===== config.mk =====
export PLATFORM = ihp-sg13g2
export DESIGN_NAME = uart_rx
export DESIGN_NICKNAME = d
export VERILOG_FILES = /design/src/rtl/uart_pkg.sv /design/src/rtl/sync2.sv /design/src/rtl/uart_rx.sv
export SDC_FILE = /design/constraint.sdc
export NUM_CORES = 1
export LEC_CHECK = 0
export ABC_AREA = 1
export CORE_ASPECT_RATIO = 1.75
export CORE_UTILIZATION = 45
export DETAILED_ROUTE_END_ITERATION = 10
export DONT_BUFFER_PORTS = 1
export GPL_TIMING_DRIVEN = 0
export SYNTH_ARGS = -nofsm -noshare
export SYNTH_HDL_FRONTEND = slang
export SYNTH_HIERARCHICAL = 1
export SYNTH_SLANG_ARGS = --single-unit
export TNS_END_PERCENT = 5

===== constraint.sdc =====
create_clock -name clk_i -period 1.8 [get_ports clk_i]
set_input_delay 0.18 -clock clk_i [delete_from_list [all_inputs] [get_ports clk_i]]
set_output_delay 0.18 -clock clk_i [all_outputs]
set_load 0.02 [all_outputs]

===== src/rtl/uart_pkg.sv =====
// Shared UART definitions: receiver state encoding, frame geometry, line levels
// and the parity helper used by the receiver (and later by uart_tx).
package uart_pkg;

  localparam int   DATA_BITS   = 8;
  localparam logic IDLE_LEVEL  = 1'b1;
  localparam logic START_LEVEL = 1'b0;

  typedef enum logic [2:0] {
    IDLE      = 3'd0,
    START     = 3'd1,
    DATA      = 3'd2,
    PARITY    = 3'd3,
    STOP      = 3'd4,
    WAIT_IDLE = 3'd5
  } rx_state_t;

  // Even-parity bit for a data byte: XOR of all data bits.
  function automatic logic even_parity(input logic [DATA_BITS-1:0] d);
    return ^d;
  endfunction

endpackage


===== src/rtl/sync2.sv =====
// Two-flop synchronizer for asynchronous single-bit inputs (serial lines, buttons);
// synchronous active-low reset forces both flops to RST_VAL.
module sync2 #(
  parameter logic RST_VAL = 1'b0
) (
  input  logic clk_i,
  input  logic rst_n_i,
  input  logic d_i,
  output logic q_o
);

  logic meta_r;
  logic sync_r;

  // Two-stage capture of the asynchronous input.
  always_ff @(posedge clk_i) begin
    if (!rst_n_i) begin
      meta_r <= RST_VAL;
      sync_r <= RST_VAL;
    end else begin
      meta_r <= d_i;
      sync_r <= meta_r;
    end
  end

  assign q_o = sync_r;

endmodule


===== src/rtl/uart_rx.sv =====
// UART receiver: 8N1 frames on rx_i to bytes on a valid/ready holding register.
// Define UART_RX_PARITY_EN for 8E1 frames with a parity_err_o pulse output.
module uart_rx
  import uart_pkg::*;
#(
  parameter int CLK_HZ = 25000000,
  parameter int BAUD   = 115200
) (
  input  logic       clk_i,
  input  logic       rst_n_i,
  input  logic       rx_i,
  output logic [7:0] data_o,
  output logic       valid_o,
  input  logic       ready_i,
  output logic       frame_err_o,
  output logic       overrun_o,
`ifdef UART_RX_PARITY_EN
  output logic       parity_err_o,
`endif
  output logic       busy_o
);

  localparam int CLKS_PER_BIT = CLK_HZ / BAUD;
  localparam int HALF_BIT     = CLKS_PER_BIT / 2;
  localparam int CNT_W        = $clog2(CLKS_PER_BIT);
  localparam int BIT_W        = $clog2(DATA_BITS);

  localparam logic [CNT_W-1:0] CNT_HALF_LAST = CNT_W'(HALF_BIT - 1);
  localparam logic [CNT_W-1:0] CNT_BIT_LAST  = CNT_W'(CLKS_PER_BIT - 1);
  localparam logic [BIT_W-1:0] BIT_LAST      = BIT_W'(DATA_BITS - 1);

  logic                 rx_s;
  rx_state_t            state_r, state_next_s;
  logic [CNT_W-1:0]     cnt_r, cnt_next_s;
  logic [BIT_W-1:0]     bit_r, bit_next_s;
  logic [DATA_BITS-1:0] shift_r, shift_next_s;
  logic                 byte_done_s;
  logic                 frame_err_s;

  logic [7:0]           data_r;
  logic                 valid_r;
  logic                 frame_err_r;
  logic                 overrun_r;
  logic                 busy_r;
  logic                 accept_s;

`ifdef UART_RX_PARITY_EN
  logic                 parity_r, parity_next_s;
  logic                 parity_err_r;
`endif

  sync2 #(.RST_VAL(IDLE_LEVEL)) u_rx_sync (
    .clk_i   (clk_i),
    .rst_n_i (rst_n_i),
    .d_i     (rx_i),
    .q_o     (rx_s)
  );

  // Frame state, bit timing counter, bit index and shift register.
  always_ff @(posedge clk_i) begin
    if (!rst_n_i) begin
      state_r  <= IDLE;
      cnt_r    <= '0;
      bit_r    <= '0;
      shift_r  <= '0;
`ifdef UART_RX_PARITY_EN
      parity_r <= 1'b0;
`endif
    end else begin
      state_r  <= state_next_s;
      cnt_r    <= cnt_next_s;
      bit_r    <= bit_next_s;
      shift_r  <= shift_next_s;
`ifdef UART_RX_PARITY_EN
      parity_r <= parity_next_s;
`endif
    end
  end

  // Next-state logic; every sample point is a counter wrap at mid-bit.
  always_comb begin
    state_next_s  = state_r;
    cnt_next_s    = cnt_r;
    bit_next_s    = bit_r;
    shift_next_s  = shift_r;
    byte_done_s   = 1'b0;
    frame_err_s   = 1'b0;
`ifdef UART_RX_PARITY_EN
    parity_next_s = parity_r;
`endif
    case (state_r)
      IDLE: begin
        if (rx_s == START_LEVEL) begin
          state_next_s = START;
          cnt_next_s   = '0;
        end else begin
          state_next_s = IDLE;
        end
      end
      START: begin
        if (cnt_r == CNT_HALF_LAST) begin
          cnt_next_s = '0;
          bit_next_s = '0;
          if (rx_s == START_LEVEL) begin
            state_next_s = DATA;
          end else begin
            state_next_s = IDLE;
          end
        end else begin
          cnt_next_s = cnt_r + CNT_W'(1);
        end
      end
      DATA: begin
        if (cnt_r == CNT_BIT_LAST) begin
          cnt_next_s   = '0;
          shift_next_s = {rx_s, shift_r[DATA_BITS-1:1]};
          if (bit_r == BIT_LAST) begin
`ifdef UART_RX_PARITY_EN
            state_next_s = PARITY;
`else
            state_next_s = STOP;
`endif
          end else begin
            bit_next_s = bit_r + BIT_W'(1);
          end
        end else begin
          cnt_next_s = cnt_r + CNT_W'(1);
        end
      end
`ifdef UART_RX_PARITY_EN
      PARITY: begin
        if (cnt_r == CNT_BIT_LAST) begin
          cnt_next_s    = '0;
          parity_next_s = rx_s;
          state_next_s  = STOP;
        end else begin
          cnt_next_s = cnt_r + CNT_W'(1);
        end
      end
`endif
      STOP: begin
        if (cnt_r == CNT_BIT_LAST) begin
          cnt_next_s = '0;
          if (rx_s == IDLE_LEVEL) begin
            byte_done_s  = 1'b1;
            state_next_s = IDLE;
          end else begin
            frame_err_s  = 1'b1;
            state_next_s = WAIT_IDLE;
          end
        end else begin
          cnt_next_s = cnt_r + CNT_W'(1);
        end
      end
      WAIT_IDLE: begin
        if (rx_s == IDLE_LEVEL) begin
          state_next_s = IDLE;
        end else begin
          state_next_s = WAIT_IDLE;
        end
      end
      default: begin
        state_next_s = IDLE;
        cnt_next_s   = '0;
      end
    endcase
  end

  // A completed byte may load when the holding register is empty or draining now.
  assign accept_s = byte_done_s && (!valid_r || ready_i);

  // Holding register, handshake and one-cycle status pulses.
  always_ff @(posedge clk_i) begin
    if (!rst_n_i) begin
      data_r       <= 8'h00;
      valid_r      <= 1'b0;
      frame_err_r  <= 1'b0;
      overrun_r    <= 1'b0;
      busy_r       <= 1'b0;
`ifdef UART_RX_PARITY_EN
      parity_err_r <= 1'b0;
`endif
    end else begin
      if (accept_s) begin
        data_r  <= shift_r;
        valid_r <= 1'b1;
      end else if (valid_r && ready_i) begin
        valid_r <= 1'b0;
      end else begin
        valid_r <= valid_r;
      end
      frame_err_r  <= frame_err_s;
      overrun_r    <= byte_done_s && valid_r && !ready_i;
      busy_r       <= (state_next_s != IDLE);
`ifdef UART_RX_PARITY_EN
      parity_err_r <= byte_done_s && (even_parity(shift_r) != parity_r);
`endif
    end
  end

  assign data_o       = data_r;
  assign valid_o      = valid_r;
  assign frame_err_o  = frame_err_r;
  assign overrun_o    = overrun_r;
  assign busy_o       = busy_r;
`ifdef UART_RX_PARITY_EN
  assign parity_err_o = parity_err_r;
`endif

endmodule


==> reports/metrics.yaml, run 1 <==
clock_network:
  ctsHoldBuffers: 0
  clk_path_buf_depth: 2
  cts-resized-gates: 0
  cts_buffers: 9
  post-cts-setup-buffer-count: 0
  cts_tree: "done"
  clk_pin_slew_ps: 40
  cts.sinks: 36
  htreeDepth: 3
  cts-root-buf: "buf_4"
  clkLatencyLatePin_ps: 220
floorplan:
  die_w_um: 101
  tap_cells: 0
  die_area_mm2: 0.0151
  core_mm2: 0.00740
  io_pins: 16
  start_util: 0.461
  row_count: 30
  chipHeight_um: 150
setup_path:
  crit_type: "reg2reg"
  r2r_slack_ps: 520
  cp_data_arrival_time_ps: 1390
  slowest_stage: "dfrbpq_1"
  path_cells: "inv_4 > nand2_2 > nor2_2 > nand3_1 > nor2_2 > buf_1 > and2_1 > buf_8 > nor2_2 > nor2_2"
  r2r_end: "data_o[0]"
  path_buf_inv: 3
  crit_path_max_fanout: 8
  cpMostUsedCell: "nor2_2"
  crit_path_end_kind: "flip-flop"
  r2r_start: "cnt_r[2]"
  r2r_cells: 10
  cp-start-kind: "flip-flop"
  crit_required_ps: 1910
  max_stage_delay_ps: 220
  cpLargestDelayFamily: "simple AND/OR/NAND/NOR gates"
sta:
  drv_slew: 0
  drv_fanout: 0
  hold_viol: 0
  period_share: 0.710
  fmax_mhz: 782
  post-route-min-period_ps: 1280
  skew_ps: 4.17
  maxSlewHeadroom: 0.912
  setup_viol: 0
  rsz0062_at_grt: "no"
  finalSetupTns_ps: 0
  tightestPinTransition_ps: 221
finish:
  layout.cells.non_filler: 287
  diodes: 0
  multi_input_area_mm2: 0.00137
  drive_gt1_frac: 0.150
  regArea_mm2: 0.00176
  final_area_mm2: 0.00387
  fin_nets: 289
  synthToLayoutAreaGrowth_pct: 13.5
  fillers: 455
  final_cell_mix: "nand2_1, dfrbpq_1, tiehi"
  layout_commonest_cell: "nand2_1"
synthesis:
  syn_area_per_cell_um2: 14.6
  synthCells: 233
  ys_ff_latch: 36
  yosysUniqueCellTypes: 24
  yosys_warnings: 4
  synth_top_area_frac: 0.517
  yosysTopAreaCell: "dfrbpq_1"
  synth-seq-area-share: 0.517
  synthTopCellsByArea: "dfrbpq_1, nand2_1, a21oi_1"
  syn_area_mm2: 0.00341
pwr:
  power.density_mw_per_mm2: 391
  p_int_mw: 1.29
  ir_drop_v: 0.00277
  p_comb_frac: 0.035
  sw_frac_of_total: 0.149
  pwr-share-clk: 0.246
  p_seq_frac: 0.719
  switching_power_mw: 0.225
  power.leakage_nw: 229
worst_hold_path:
  hold_end: "u_rx_sync/meta_r"
  holdPathStages: 2
  hold_path.class: "in2reg"
  hp-start: "rx_i"
placed_design:
  place_inst: 273
  io_buffers: 0
  gp_congestion: 0.439
  dp_hpwl_um: 4270
  post_dp_cell_area_mm2: 0.00370
global_route:
  antenna_found_initial: 0
  track_usage: 0.0553
  grt_pass1_wl_um: 8580
  grt_max_degree: 9
  grtUsagemetal4: 0.00192
  grt_use_metal2: 0.175
  grt_overflow_total: 0
  use_metal3: 0.0572
  grt_busiest_layer: "Metal2"
  grt_pass1_vias: 1411
detailed_routing:
  viasPerCell: 5.16
  wire_per_inst_um: 18.4
  drt_iter0_drc: 128
  num_vias: 1482
  drt-total-wl_um: 5290
  drcViolationCount: 0
  first_pass_iters: 4
  final_antenna_net_count: 0
flow_run:
  cap_violations: 0
status:
  outcome: "completed"
-- area by class of cell --
class	instances	area share
Timing Repair Buffer	7	0.0155
Multi-Input combinational cell	155	0.354
Tie cell	36	0.0675
Clock buffer	9	0.0338
Buffer	7	0.0178
Clock inverter	4	0.00563
Inverter	33	0.0502
Sequential cell	36	0.456
-- power groups by stage --
stage                     sequential [mW]  combinational (mW)  clock [mW]
after floorplan                      1.10              0.0399           0
after global placement               1.10              0.0492           0
after detailed placement             1.10              0.0508           0
after CTS                            1.09              0.0510       0.388
after global routing                 1.09              0.0620       0.421
final                                1.09              0.0534       0.372
-- cells in the mapped netlist --
library cell	instances
and2_1	1
nand2_1	39
buf_8	1
a21oi_1	23
xnor2_1	2
o21ai_1	11
nor3_1	6
nand3b_1	1
nor4_1	1
nand2_2	6
nand4_1	1
nor2b_1	3
nand3_1	20
dfrbpq_1	36
buf_1	5
tiehi	2
inv_4	1
inv_2	5
nand2b_1	2
nor2_2	19
nor2b_2	1
buf_2	1
inv_1	27
nor2_1	19
-- state kept, by name, summed over array words and instances, names as in the netlist --
signal and count:
u_rx_sync/q_o 1, bit_r 3, busy_o 1, frame_err_o 1
u_rx_sync/meta_r 1, overrun_o 1, data_o 8, shift_r 8
cnt_r 8, valid_o 1, state_r 3
-- through the flow --
step | hold WS (ps) | power [mW] | util | setup slack [ps]
finish | 41.3 | 1.51 | 0.523 | 521
global route | 14.4 | 1.57 | 0.523 | 395
CTS | 8.31 | 1.53 | 0.520 | 508
detailed placement | 251 | 1.15 | 0.500 | 532
global placement | 249 | 1.15 | 0.494 | 617
floorplan | 246 | 1.14 | - | 755
-- worst register-to-register path, stage delays in order (launching register included) --
cell and delay [ps]:
dfrbpq_1 220, inv_4 30, nand2_2 50, nor2_2 100
nand3_1 160, nor2_2 100, buf_1 180, and2_1 140
buf_8 90, nor2_2 40, nor2_2 50
-- worst max-delay path by stage --
stage / depth (start not counted) / to / startpoint / slack (ps)
after floorplan: 9 / data_o[0] / cnt_r[2] / 760
after global placement: 9 / data_o[0] / cnt_r[2] / 620
after detailed placement: 10 / data_o[0] / cnt_r[2] / 530
after CTS: 10 / data_o[0] / cnt_r[2] / 510
after global routing: 10 / data_o[3] / cnt_r[2] / 400
final: 10 / data_o[0] / cnt_r[2] / 520
-- kinds of logic after synthesis --
group / synth area share
xor gates and xnor gates: 0.00852
DFF: 0.517
buffers and inverters: 0.0772
other: 0.00426
and+or+nand+nor: 0.302
AOI/OAI and AO/OA: 0.0905
-- routing by layer --
metal	vias to the layer above	routed length, um
Metal5	-	0
Metal4	0	235
Metal3	34	1600
Metal1	839	-
Metal2	609	3460
(Power assumes the default switching activity.)
==> run 2, diff against run 1 <==
==> constraint.sdc (replaced) <==
create_clock -name clk_i -period 1.25 [get_ports clk_i]
set_input_delay 0.125 -clock clk_i [delete_from_list [all_inputs] [get_ports clk_i]]
set_output_delay 0.125 -clock clk_i [all_outputs]
set_load 0.02 [all_outputs]
==> run 2 against run 1 <==
Flip-flop and latch count unchanged. Routed wire length up 0.66%. Final area up 1.5%. Setup slack worse by 460 ps. Combinational power up 48%. Power up 44%. Count of clock-buffer cells in the layout unchanged. Critical path depth unchanged. Utilization up 0.76 points. Global-route usage about the same. Sequential power up 44%. Critical endpoint unchanged. Highest routed layer unchanged.
==> reports/metrics.yaml, run 2 (synthesis gave the netlist of run 1 again) <==
floorplan:
  die_area_mm2: 0.0151
  die_w_um: 101
  chipHeight_um: 150
  start_util: 0.461
  core_mm2: 0.00740
  row_count: 30
  tap_cells: 0
  io_pins: 16
sta:
  drv_fanout: 0
  skew_ps: 4.06
  maxSlewHeadroom: 0.923
  fmax_mhz: 841
  post-route-min-period_ps: 1190
  setup_viol: 0
  timing.final.ws_setup_ps: 60.7
  tightestPinTransition_ps: 194
  rsz0062_at_grt: "yes"
  whs_ps: 83.2
  drv_slew: 0
  hold_viol: 0
  period_share: 0.951
setup_path:
  critPathCapture: "data_o[0]"
  crit_required_ps: 1360
  r2r_cells: 10
  crit_path_max_fanout: 8
  crit_type: "reg2reg"
  crit_cells: 10
  r2r_slack_ps: 60
  path_cells: "inv_2 > nand2_2 > nor2_2 > nand3_1 > nor2_2 > buf_8 > and2_1 > buf_8 > nor2_2 > nor2_2"
  slowest_stage: "dfrbpq_1"
  cpLargestDelayFamily: "simple AND/OR/NAND/NOR gates"
  cp-start-kind: "flip-flop"
  path_buf_inv: 3
  crit_start: "cnt_r[1]"
  cpMostUsedCell: "nor2_2"
  cp_data_arrival_time_ps: 1300
  r2r_start: "cnt_r[1]"
  max_stage_delay_ps: 200
  crit_path_end_kind: "flip-flop"
  r2r_end: "data_o[0]"
finish:
  final_core_util: 0.530
  synthToLayoutAreaGrowth_pct: 15.1
  final_area_mm2: 0.00392
  final_cell_mix: "nand2_1, tiehi, dfrbpq_1"
  layout_commonest_cell: "nand2_1"
  fin_nets: 291
  diodes: 0
  fillers: 453
  drive_gt1_frac: 0.170
flow_run:
  cap_violations: 0
pwr:
  power.density_mw_per_mm2: 556
  power.leakage_nw: 227
  ir_drop_v: 0.00467
global_route:
  grt_overflow_total: 0
  grt_max_degree: 9
  grt_pass1_vias: 1420
  grt_pass1_wl_um: 8610
  track_usage: 0.0554
  antenna_found_initial: 0
worst_hold_path:
  holdPathStages: 3
  hold_path.class: "in2reg"
placed_design:
  io_buffers: 0
  gp_congestion: 0.439
  place_ws_ps: -18.4
  dp_hpwl_um: 4270
  post_dp_cell_area_mm2: 0.00370
clock_network:
  clkLatencyLatePin_ps: 220
  clk_path_buf_depth: 2
  cts.sinks: 36
  cts_buffers: 9
  htreeDepth: 3
  clk_pin_slew_ps: 40
  cts-root-buf: "buf_4"
  cts_tree: "done"
detailed_routing:
  metal3_wirelength_um: 1610
  drcViolationCount: 0
  first_pass_iters: 4
  drt_iter0_drc: 139
  num_vias: 1512
  highest_layer: "Metal4"
  wl_metal2_um: 3330
  viasPerCell: 5.23
  drt-total-wl_um: 5320
  wire_per_inst_um: 18.4
  wl_metal4_um: 374
  final_antenna_net_count: 0
status:
  outcome: "completed"
run 2: per-layer routing:
metal / vias to the layer above / global-route usage
Metal2: 617 / 0.175
Metal5: - / 0
Metal3: 53 / 0.0577
Metal1: 842 / -
Metal4: 0 / 0.00192
run 2: repair_timing:
item,in CTS,in global routing
endpoints found under the setup margin,10,18
pin swaps,0,2
endpoints found under the hold margin,2,0
hold buffers,2,0
resized for setup,2,6
setup buffers,0,1
run 2: stage by stage:
step	cells	power [mW]	setup TNS [ps]
2_1_floorplan	267	1.64	0
3_3_place_gp	267	1.66	0
3_5_place_dp	273	1.66	-77.3
4_1_cts	288	2.20	0
5_1_grt	289	2.26	-140
6_report	289	2.18	0
run 2: cell type report:
type / count / area [um^2] / share of cell area
plain buffers: 7 / 68.9 / 0.0176
clock buffers: 9 / 131 / 0.0333
clock inverters: 4 / 21.8 / 0.00555
inverters: 33 / 194 / 0.0495
multi-input cells: 155 / 1380 / 0.351
flip-flops and latches: 36 / 1770 / 0.450
tie cells: 36 / 261 / 0.0666
repair buffers: 9 / 102 / 0.0259
run 2: worst min path at each step:
stage | endpoint | start | slack (ps)
floorplan | u_rx_sync/meta_r | rst_n_i | 190
global placement | u_rx_sync/meta_r | rst_n_i | 190
detailed placement | u_rx_sync/q_o | rst_n_i | 200
CTS | shift_r[7] | rst_n_i | 70
global route | bit_r[2] | rst_n_i | 70
finish | bit_r[2] | rst_n_i | 80
run 2: power breakdown:
group	internal, mW	total (mW)	switching, mW
registers	1.56	1.57	0.00624
clock network	0.273	0.535	0.262
logic	0.0232	0.0791	0.0558
total	1.86	2.18	0.324
run 2: worst reg2reg max path, stage delays in order (launching register included):
cell and delay, ps:
dfrbpq_1 200, inv_2 30, nand2_2 60, nor2_2 100, nand3_1 160, nor2_2 130
buf_8 110, and2_1 100, buf_8 90, nor2_2 40, nor2_2 50
